<file path="src/rtl/simon_btn_conditioner_if.sv">
// Debounced button event bundle from simon_btn_conditioner to simon_fsm.
// The conditioner drives it through the master modport; simon_fsm reads it through the slave modport.
interface simon_btn_conditioner_if;
    logic       btn_valid;
    logic [1:0] btn_val;
    logic       btn_held;

    modport master (
        output btn_valid,
        output btn_val,
        output btn_held
    );

    modport slave (
        input btn_valid,
        input btn_val,
        input btn_held
    );
endinterface

</file>
<file path="src/rtl/simon_btn_conditioner.sv">
// Synchronises and debounces four raw player buttons, emitting one btn_valid pulse per press.
// Optional feature: define BTN_MULTI_REJECT_EN to refuse multi-button candidates.
module simon_btn_conditioner #(
    parameter int unsigned DEBOUNCE_TICKS = 20,
    parameter int unsigned CNT_W          = 8
) (
    input  logic                            clk_tick,
    input  logic                            reset_n,
    input  logic [3:0]                      btn_raw,
    simon_btn_conditioner_if.master         btn_o
);

    typedef enum logic [1:0] {
        StIdle,
        StArming,
        StPressed,
        StReleasing
    } state_e;

    localparam logic [CNT_W-1:0] CntMax = CNT_W'(DEBOUNCE_TICKS - 1);

    logic [3:0]       s1_q, s1_d;
    logic [3:0]       sync_q, sync_d;
    state_e           state_q, state_d;
    logic [CNT_W-1:0] cnt_q, cnt_d;
    logic [3:0]       cand_q, cand_d;
    logic             valid_q, valid_d;
    logic [1:0]       val_q, val_d;
    logic             held_q, held_d;

    // Lowest set index wins.
    function automatic logic [1:0] enc(input logic [3:0] v);
        logic [1:0] r;
        if (v[0]) begin
            r = 2'd0;
        end else if (v[1]) begin
            r = 2'd1;
        end else if (v[2]) begin
            r = 2'd2;
        end else if (v[3]) begin
            r = 2'd3;
        end else begin
            r = 2'd0;
        end
        return r;
    endfunction

`ifdef BTN_MULTI_REJECT_EN
    logic multi;
    assign multi = (sync_q & (sync_q - 4'd1)) != 4'd0;
`endif

    always_comb begin
        s1_d    = btn_raw;
        sync_d  = s1_q;
        state_d = state_q;
        cnt_d   = cnt_q;
        cand_d  = cand_q;
        valid_d = 1'b0;
        val_d   = val_q;
        held_d  = held_q;

        case (state_q)
            StIdle: begin
                if (sync_q != 4'd0) begin
                    cand_d  = sync_q;
                    cnt_d   = '0;
                    state_d = StArming;
                end
            end
            StArming: begin
                if (sync_q == 4'd0) begin
                    state_d = StIdle;
                end else if (sync_q != cand_q) begin
                    cand_d = sync_q;
                    cnt_d  = '0;
`ifdef BTN_MULTI_REJECT_EN
                end else if (multi) begin
                    // A chord can never mature into a press.
                    cnt_d = '0;
`endif
                end else if (cnt_q == CntMax) begin
                    state_d = StPressed;
                    valid_d = 1'b1;
                    val_d   = enc(cand_q);
                    held_d  = 1'b1;
                end else begin
                    cnt_d = cnt_q + CNT_W'(1);
                end
            end
            StPressed: begin
                if (sync_q == 4'd0) begin
                    cnt_d   = '0;
                    state_d = StReleasing;
                end
            end
            StReleasing: begin
                if (sync_q != 4'd0) begin
                    // Release bounce: fall back to the held state silently.
                    cnt_d   = '0;
                    state_d = StPressed;
                end else if (cnt_q == CntMax) begin
                    state_d = StIdle;
                    held_d  = 1'b0;
                end else begin
                    cnt_d = cnt_q + CNT_W'(1);
                end
            end
            default: begin
                state_d = StIdle;
            end
        endcase
    end

    always_ff @(posedge clk_tick or negedge reset_n) begin
        if (!reset_n) begin
            s1_q    <= '0;
            sync_q  <= '0;
            state_q <= StIdle;
            cnt_q   <= '0;
            cand_q  <= '0;
            valid_q <= 1'b0;
            val_q   <= 2'd0;
            held_q  <= 1'b0;
        end else begin
            s1_q    <= s1_d;
            sync_q  <= sync_d;
            state_q <= state_d;
            cnt_q   <= cnt_d;
            cand_q  <= cand_d;
            valid_q <= valid_d;
            val_q   <= val_d;
            held_q  <= held_d;
        end
    end

    assign btn_o.btn_valid = valid_q;
    assign btn_o.btn_val   = val_q;
    assign btn_o.btn_held  = held_q;

endmodule

</file>
<file path="src/flat_wrapper.sv">
// flat-port wrapper written by rule: the top's interface ports become plain ports
module simon_btn_conditioner_flat 
#(
    parameter int unsigned DEBOUNCE_TICKS = 20,
    parameter int unsigned CNT_W          = 8
)
  (clk_tick, reset_n, btn_raw, btn_o_btn_valid, btn_o_btn_val, btn_o_btn_held);
  simon_btn_conditioner_if btn_o_i ();
  input  logic clk_tick;
  input  logic reset_n;
  input  logic [3:0] btn_raw;
  output wire logic [$bits(btn_o_i.btn_valid)-1:0] btn_o_btn_valid;
  output wire logic [$bits(btn_o_i.btn_val)-1:0] btn_o_btn_val;
  output wire logic [$bits(btn_o_i.btn_held)-1:0] btn_o_btn_held;
  assign btn_o_btn_valid = btn_o_i.btn_valid;
  assign btn_o_btn_val = btn_o_i.btn_val;
  assign btn_o_btn_held = btn_o_i.btn_held;
  simon_btn_conditioner #(.DEBOUNCE_TICKS(DEBOUNCE_TICKS), .CNT_W(CNT_W)) u_core (.clk_tick(clk_tick), .reset_n(reset_n), .btn_raw(btn_raw), .btn_o(btn_o_i));
endmodule
</file>
<file path="config.mk">
export PLATFORM = asap7
export DESIGN_NAME = simon_btn_conditioner_flat
export DESIGN_NICKNAME = d
export VERILOG_FILES = /design/src/rtl/simon_btn_conditioner_if.sv /design/src/rtl/simon_btn_conditioner.sv /design/src/flat_wrapper.sv
export SDC_FILE = /design/constraint.sdc
export NUM_CORES = 1
export LEC_CHECK = 0
export BUFFER_PORTS_ARGS = -buffer_cell BUFx2_ASAP7_75t_R
export CAP_MARGIN = 20
export CORE_MARGIN = 2
export CORE_UTILIZATION = 60
export CORNER = WC
export CTS_BUF_LIST = BUFx16f_ASAP7_75t_R
export DETAILED_ROUTE_END_ITERATION = 12
export GPL_TIMING_DRIVEN = 0
export PLACE_DENSITY = 0.81
export SYNTH_ARGS = -nofsm -noshare
export SYNTH_HDL_FRONTEND = slang
export SYNTH_SLANG_ARGS = --single-unit
</file>
<file path="constraint.sdc">
# times in ps, capacitances in fF
create_clock -name clk_tick -period 770 [get_ports clk_tick]
set_clock_uncertainty 20 [all_clocks]
set_input_delay 38.5 -clock clk_tick [delete_from_list [all_inputs] [get_ports clk_tick]]
set_output_delay 38.5 -clock clk_tick [all_outputs]
set_load 3 [all_outputs]
</file>
* Word level (Yosys, flattened, before mapping) *
Index checks and enable logic that the tools add are counted.
W data, S select, Z words.

storage, ports and cells
  bits in registers = 26
  input bits = 6
  output and inout bits = 4
  logic and storage cells = 70

operators by class
  $add $sub $neg = 1
  equal/unequal tests = 16
  mux-type cells = 33
  bitwise logic cells = 2
  reduce and logical (&&, ||, !) cells = 10

operator list
  cell                   count
  $mux W8                6
  $pmux W8 S4            1
  $mux W2                11
  $mux W4                3
  $ne A2 B1 Y1 const B   5
  $mux W1                9
  $add A8 B1 Y8 const B  1
  $eq A8 B5 Y1 const B   1
  $pmux W2 S4            1
  $pmux W4 S2            1
  $reduce_and A4 Y1      2
  $ne A2 B2 Y1 const B   3
  $ne A3 B1 Y1 const B   2
  $reduce_and A6 Y1      1
  $reduce_and A5 Y1      1
  $eq A2 B2 Y1 const B   2
  $logic_not A4 Y1       1
  $ne A4 B4 Y1           1
  $reduce_bool A2 Y1     2
  $reduce_bool A4 Y1     1
  $ne A3 B3 Y1 const B   1
  $reduce_and A3 Y1      1
  $eq A2 B1 Y1 const B   1
  $logic_not A2 Y1       1
  2 further kinds        3

* Depth between registers and ports, before layout *
Gate-level depths: netlist of the first run.

  depth after elaboration = 5
  gate-level depth with buffers = 7
  depth with buffers taken out = 5

* Worst setup path before layout of the first run *
Ideal clock, no wire load.

  kind = register to register
  start = register u_core.sync_q[2]
  end = register u_core.cnt_q[1]
  library setup time = 33.5 ps
  arrival time = 352.9 ps
  data required time = 716.5 ps
  slack = 363.6 ps
  cell stages (with the launch flop) = 7
  buffers on the path = 1
  period minus slack after synthesis = 406.4 ps
  path through = DFFASRHQNx1 AND4x1 BUFx6f OR3x2 AND4x2 XNOR2x1 AND2x4

between the ends
  word-level cells in the longest chain between the ends = 4
  elaborated cells on any way between the ends = 11
  classes of those cells = eq/ne: 4; mux: 4; reduce/logical: 3

RTL lines
  what                    line                          text
  start, declared         simon_btn_conditioner.sv:23   logic [3:0] sync_q, sync_d;
  start signal, assigned  simon_btn_conditioner.sv:127  sync_q <= sync_d;
  $ne A4 B4 Y1            simon_btn_conditioner.sv:74   end else if (sync_q != cand_q) begin
  $mux W8                 simon_btn_conditioner.sv:74
  $mux W8                 simon_btn_conditioner.sv:72   if (sync_q == 4'd0) begin
  $pmux W8 S4             simon_btn_conditioner.sv:63   case (state_q)
  end signal, assigned    simon_btn_conditioner.sv:129  cnt_q <= cnt_d;
  end, declared           simon_btn_conditioner.sv:25   logic [CNT_W-1:0] cnt_q, cnt_d;

Parallel ways exist; a longest one is shown, timed or not. The select of a mux whose other input is x is not followed.
A chain may end at the register's enable or synchronous reset.

* Worst setup path in the final report of the first run *
  start = register u_core.sync_q[0]
  end = register u_core.cnt_q[2]

The elaborated chain is that of the path after synthesis.

==> metrics, run 1 <==
status=complete, no violations; data required time at the worst endpoint=between 700 and 800 ps; hold slack final=roughly 20 ps; Inst Count DP=199; H-tree lvl count=1; routed via count=~1.2k; Finished Cell Area=~24 µm²; vias in the first global route=about 1.2k; Adder-Cell Fraction of Synth Area=0%; synthesized instance count=125; Root Driver=BUFx16f; Congestion Overflow GR=0; largest net degree at the start of global routing=27; YS warnings=1; Die Y=just under 10 µm; kind of critical path=reg -> reg; Post-CTS Hold Buffers=9; CTS Sinks=26; Routed WL=between 200 and 300 µm; first-pass GRT wire length=roughly 520 µm; ANT nets after route=0; Leak=262 nW; TritonRoute pass-1 iters=2; post-CTS setup buffers=0; Cell variety after synth=31; Post-Layout Cell Count=around 210; FF+latch count, synth=26; Top Ports=10; setup violators final=0; die area=~95 µm²; Simple-Gate Fraction of Synth Area=a little under a quarter; antenna cells=0; worst vdd ir=around 2.4 mV; Total Power=between 0.06 and 0.07 mW; Clock transition at path regs=16 ps; async set or reset register ratio after synthesis=100%; critical path peak fanout=10; clk buf depth=2; PwrDens=around 2600 nW/µm²; Placed Area=between 20 and 25 µm²; WP buf/inv=2; CTS resizes=0; Crit-path slowest cell=DFFASRHQNx1; max cap viols=0; global-route usage over all layers=3.97%; Synth top area share=between 40 and 50%; dpl hpwl=between 200 and 250 µm; Skew-Pair Late Insertion Delay=roughly 50 ps; # nets final=roughly 180; crit start category=register; Synth Cell Area=roughly 20 µm²; complex-gate fraction of the synthesized area=between 10% and 20%; DRT iter0 DRCs=28; largest family of logic cells by synthesized area=simple AND/OR/NAND/NOR gates; Top delay family on crit path=simple AND/OR/NAND/NOR gates; Final Slew Violations=0; top cells by area, synth=DFFASRHQNx1, XNOR2x2, INVx1; CTS tree=done; Primary FF master, synth=DFFASRHQNx1; final hold violation count=0; top cell type by total area after synthesis=DFFASRHQNx1; Syn-to-layout area delta=23.3%; period utilization=55.6%; XOR/XNOR share of the synthesized area=under 10%; share of layout cells above drive strength 1=between 30 and 40%; worst slew pin tran=162 ps; sum of negative setup slack=0 ps; CORE AREA=about 31 µm²; Seq/Total Area, Yosys=between 40% and 50%; wire per inst=around 1.4 µm; post-route minimum period=between 400 and 500 ps; TritonCTS buffer count=3; critical path cell sequence=AND4x1 > BUFx6f > OR3x2 > NAND2x1 > AO32x1 > BUFx2; Worst EP arrival=429 ps; relative slew slack=roughly 49%; Max Freq=2330 MHz; Crit. End Element=register; Avg Inst Size Synth=between 0.15 and 0.2 µm²; Die Span X=9.73 µm; commonest cells after routing, fill and taps aside=DFFASRHQNx1, TIEHIx1, INVx1, BUFx2, NAND2x1; RSZ-0062 raised after global routing=no; RePlAce Congestion=between 0.5 and 0.6; IO Port Bufs=9; Hold WC Path Type=in -> async; Vias/cell=~5.7; slowest cell delay on critical path=106 ps; Post-route DRC=0; Cell Rows=20; Initial Utilization=about 64%
## cells in the mapped netlist (all sizes together), types with 3 or more instances
cell type / number
DFFASRHQN: 26
INV: 20
AND2: 10
NAND2: 10
XNOR2: 8
OA21: 6
AO21: 5
NOR2: 5
AND4: 4
BUF: 4
AOI21: 3
OR2: 3
## worst reg2reg max path: cells and delay by family (launching register included)
| family | cells | stage delay, ps |
|---|---|---|
| AO/OA/AOI/OAI | 1 | 50 |
| buffers and inverters | 2 | 61 |
| flip-flops | 1 | 106 |
| AND/OR/NAND/NOR | 3 | 160 |
## cell families (layout without fill, tap and decap cells)
family / after synthesis / after routing
xor+xnor: 8 / 8
other cells: 1 / 26
simple gates: 43 / 43
buf+inv: 24 / 46
flops: 26 / 26
compound gates: 23 / 23
## final timing paths
path | slack, ps | end | depth (start not counted) | start
max in group asynchronous | 676 | u_core.cnt_q[4]$_DFFE_PN0P_ | 2 | reset_n
worst max-delay path | 342 | u_core.cnt_q[2]$_DFFE_PN0P_ | 6 | u_core.sync_q[0]$_DFF_PN0_
worst min register to register | 47 | u_core.sync_q[1]$_DFF_PN0_ | 1 | u_core.s1_q[1]$_DFF_PN0_
min in group clk_tick | 22 | u_core.s1_q[3]$_DFF_PN0_ | 3 | btn_raw[3]
worst max register to register | 342 | u_core.cnt_q[2]$_DFFE_PN0P_ | 6 | u_core.sync_q[0]$_DFF_PN0_
worst min-delay path | 20 | u_core.cand_q[3]$_DFFE_PN0P_ | 2 | reset_n
## metal layers
metal | wire length (µm) | track usage [%] | vias to the layer above | part of all wire [%]
M7 | 0 | 0 | - | 0
M6 | 0 | 0 | 0 | 0
M5 | 4 | 1.14 | 0 | 1.4
M4 | 27 | 1.58 | 5 | 9.3
M3 | 146 | 7.83 | 51 | 51
M2 | 109 | 8.71 | 685 | 38
M1 | - | - | 473 | -
## state kept, by name, summed over array words and instances, names as in the netlist
register,count
u_core.btn_o.btn_held,1
u_core.btn_o.btn_val,2
u_core.btn_o.btn_valid,1
u_core.cand_q,4
u_core.cnt_q,8
u_core.s1_q,4
u_core.state_q,2
u_core.sync_q,4
## metrics by stage
step | worst slack [ps] | utilization, %
floorplan | 364 | -
global placement | 350 | 74.0
detailed placement | 345 | 74.0
CTS | 342 | 79.4
global route | 325 | 79.4
finish | 342 | 79.4
## where the power goes
part           total, mW  internal (mW)  switching (mW)
sequential        0.0235         0.0224         0.00104
clock             0.0321         0.0214          0.0107
combinational    0.00661        0.00306         0.00337
## final cells by class
cell class,count,area [µm²]
Sequential cell,26,9.86
Multi-Input combinational cell,74,8.51
Fill cell,141,6.30
Timing Repair Buffer,18,1.31
Tap cell,40,1.17
Tie cell,26,1.14
Clock buffer,3,0.962
Inverter,20,0.875
Buffer,4,0.437
Clock inverter,1,0.0583
(Power assumes the default switching activity.)
==> inputs of run 2 (changes only) <==
ABC_AREA = 1   (was not set)
CORE_UTILIZATION = 54   (was 60)
PLACE_DENSITY = 0.77   (was 0.81)
clock period = 376 ps   (was 770 ps; I/O delays follow)
==> metrics, run 2 <==
Max Freq=2590 MHz (+11%); ANT nets after route=0 (unchanged); synthesized instance count=154 (+23%); Seq/Total Area, Yosys=42.8% (-7.2 points); relative slew slack=46.3% (-2.9 points); Final Slew Violations=0 (unchanged); top cell type by total area after synthesis=DFFASRHQNx1; Synth top area share=42.8% (-7.2 points); kind of critical path=reg -> reg; YS warnings=1 (unchanged); wire per inst=1.30 µm (-4.6%); hold slack final=1.65 ps (-18.6 ps); final core utilization=74.9% (-4.6 points); TritonCTS buffer count=3 (unchanged); post-route minimum period=386 ps (-42.0 ps); commonest cells after routing, fill and taps aside=BUFx2, DFFASRHQNx1, TIEHIx1, INVx1, NAND2x1; crit start category=register; Cell variety after synth=25 (-19%); Top reg by flops=u_core.cnt_q; Leak=346 nW (+32%); max cap viols=0 (unchanged); share of layout cells above drive strength 1=41.3% (+8.1 points); Skew-Pair Late Insertion Delay=52 ps (about the same); Post-route DRC=0 (unchanged); Cell Rows=23 (+15%); PwrDens=6530 nW/µm² (+160%); Post-Layout Cell Count=269 (+27%); vias in the first global route=1352 (+14%); worst slew pin tran=172 ps (+9.40 ps); Hold WC Path Type=in -> reg; async set or reset register ratio after synthesis=100% (unchanged); die area=111 µm² (+17%); Initial Utilization=57.7% (-6.7 points); final hold violation count=0 (unchanged); H-tree lvl count=1 (unchanged); period utilization=103% (+47 points); critical path peak fanout=6 (-4); critical path cell sequence=XOR2x2 > NOR2x2 > NAND2x2 > NOR2x2 > NAND2x2 > NAND2x1 > OAI21x1; Finished Cell Area=29.9 µm² (+23%); FF+latch count, synth=26 (unchanged); RePlAce Congestion=0.513 (+2.2%); M2 Usage GRT=8.59% (-0.13 points); Synth Cell Area=23.0 µm² (+17%); worst vdd ir=2.77 mV (+17%); Avg Inst Size Synth=0.149 µm² (-5.3%); commonest non-fill, non-tap cell in the layout=BUFx2; max FFs per register=8 (unchanged); Primary FF master, synth=DFFASRHQNx1; Root Driver=BUFx16f; crit path setup slack, layout=-10.3 ps (-352 ps); slowest cell delay on critical path=112 ps (+6 ps); TritonRoute pass-1 iters=4 (+2); Top Ports=10 (unchanged); RSZ-0062 raised after global routing=yes; largest net degree at the start of global routing=27 (unchanged); Inst Count DP=234 (+18%); Vias/cell=5.27 (-8.0%); Crit-path slowest cell=DFFASRHQNx1; antenna cells=0 (unchanged); global-route usage over all layers=4.04% (+0.076 points); status=finished with violations; most numerous cell in the Yosys netlist=DFFASRHQNx1; Worst EP arrival=385 ps (-44 ps); IO Port Bufs=9 (unchanged); FILL cells=193 (+37%); top cells by area, synth=DFFASRHQNx1, OAI21x1, NAND2x1; Routed WL=350 µm (+21%); Syn-to-layout area delta=29.8%; CTS tree=done; grt peak-use layer=M2; grt M3 use=8.47% (+0.64 points); Die Span X=10.5 µm (+8.2%); routed via count=1417 (+17%); Die Y=10.5 µm (+8.2%); failing checks=setup timing; DRT iter0 DRCs=15 (-46%); Clock transition at path regs=17 ps (about the same); Congestion Overflow GR=0 (unchanged); first-pass GRT wire length=603 µm (+17%); dpl hpwl=243 µm (+11%); Post-synth top cells=DFFASRHQNx1, INVx1, NAND2x1, OAI21x1, NAND2x2; Crit. End Element=register; Placed Area=26.2 µm² (+16%); data required time at the worst endpoint=375 ps (-396 ps); clk buf depth=2 (unchanged); CTS Sinks=26 (unchanged); CORE AREA=39.9 µm² (+30%); # nets final=230 (+28%); routing usage on M4=1.68% (+0.096 points); setup violators final=10 (+10)
-- run 2: changes by cell type after synthesis, moves of 5 or more --
| cell | change |
|---|---|
| AND2x2 | -5 |
| NAND2x1 | +11 |
| NAND2x2 | +11 |
| NOR2x2 | +9 |
| OA21x2 | -6 |
| OAI21x1 | +15 |
| XNOR2x2 | -6 |
| XOR2x2 | +9 |
-- run 2: power by group --
| group | internal (mW) | switching [mW] |
|---|---|---|
| clock network | 0.0441 | 0.0233 |
| logic | 0.0273 | 0.0387 |
| registers | 0.0556 | 0.00565 |
| total | 0.127 | 0.0677 |
-- run 2: timing repair --
| action | in CTS | in global routing |
|---|---|---|
| endpoints found under the setup margin | 16 | 17 |
| hold buffers | 9 | 0 |
| pin swaps | 11 | 13 |
| hold endpoints to repair | 30 | 0 |
| gates resized for setup | 2 | 4 |
| setup buffers | 18 | 4 |
-- run 2: layer usage --
layer,vias up,wire length (µm)
M7,-,0
M6,0,0
M5,0,3
M4,5,31
M3,51,187
M2,777,128
M1,584,-
-- run 2: metrics by stage --
stage               setup TNS, ps  total power, mW  worst slack (ps)
finish                      -61.4            0.195             -10.3
global route                 -207            0.201             -20.8
CTS                         -54.3            0.194             -9.96
detailed placement           -239            0.121             -20.5
global placement             -151            0.120             -13.8
floorplan                       0            0.115             0.700
-- run 2: kinds of logic after synthesis --
family | Yosys count | share of synthesized area, %
buffers and inverters | 30 | 6.71
flip-flops | 26 | 42.8
other | 1 | 0.190
AO/OA/AOI/OAI | 28 | 13.9
XOR/XNOR | 9 | 6.27
AND/OR/NAND/NOR | 60 | 30.1
-- run 2: worst paths after layout --
path / startpoint / end / slack, ps / cells past startpoint
min reg2reg: u_core.s1_q[3]$_DFF_PN0_ / u_core.sync_q[3]$_DFF_PN0_ / 46 / 1
min: btn_raw[0] / u_core.s1_q[0]$_DFF_PN0_ / 2 / 3
min in group asynchronous: reset_n / u_core.btn_o.btn_val[1]$_DFFE_PN0P_ / 2 / 2
max in group asynchronous: reset_n / u_core.cnt_q[2]$_DFFE_PN0P_ / 299 / 2
max reg2reg: u_core.sync_q[3]$_DFF_PN0_ / u_core.btn_o.btn_val[1]$_DFFE_PN0P_ / -10 / 7
max: u_core.sync_q[3]$_DFF_PN0_ / u_core.btn_o.btn_val[1]$_DFFE_PN0P_ / -10 / 7
-- run 2: cell type report --
| cell class | count | area [µm²] | share of cell area [%] |
|---|---|---|---|
| timing repair buffer | 40 | 3.21 | 10.7 |
| multi-input combinational | 97 | 11.8 | 39.3 |
| tie | 26 | 1.14 | 3.81 |
| inverter | 28 | 1.37 | 4.59 |
| clock inverter | 1 | 0.0729 | 0.244 |
| buffer | 2 | 0.175 | 0.586 |
| sequential | 26 | 9.86 | 33.0 |
| clock buffer | 3 | 0.962 | 3.22 |
| tap | 46 | 1.34 | 4.49 |
-- run 2: critical path, delay by kind of cell, from the launching register on --
family                    cells  cell delay (ps)
AOI/OAI and AO/OA             1               13
xor gates and xnor gates      1               68
and+or+nand+nor               5              139
DFF                           1              112
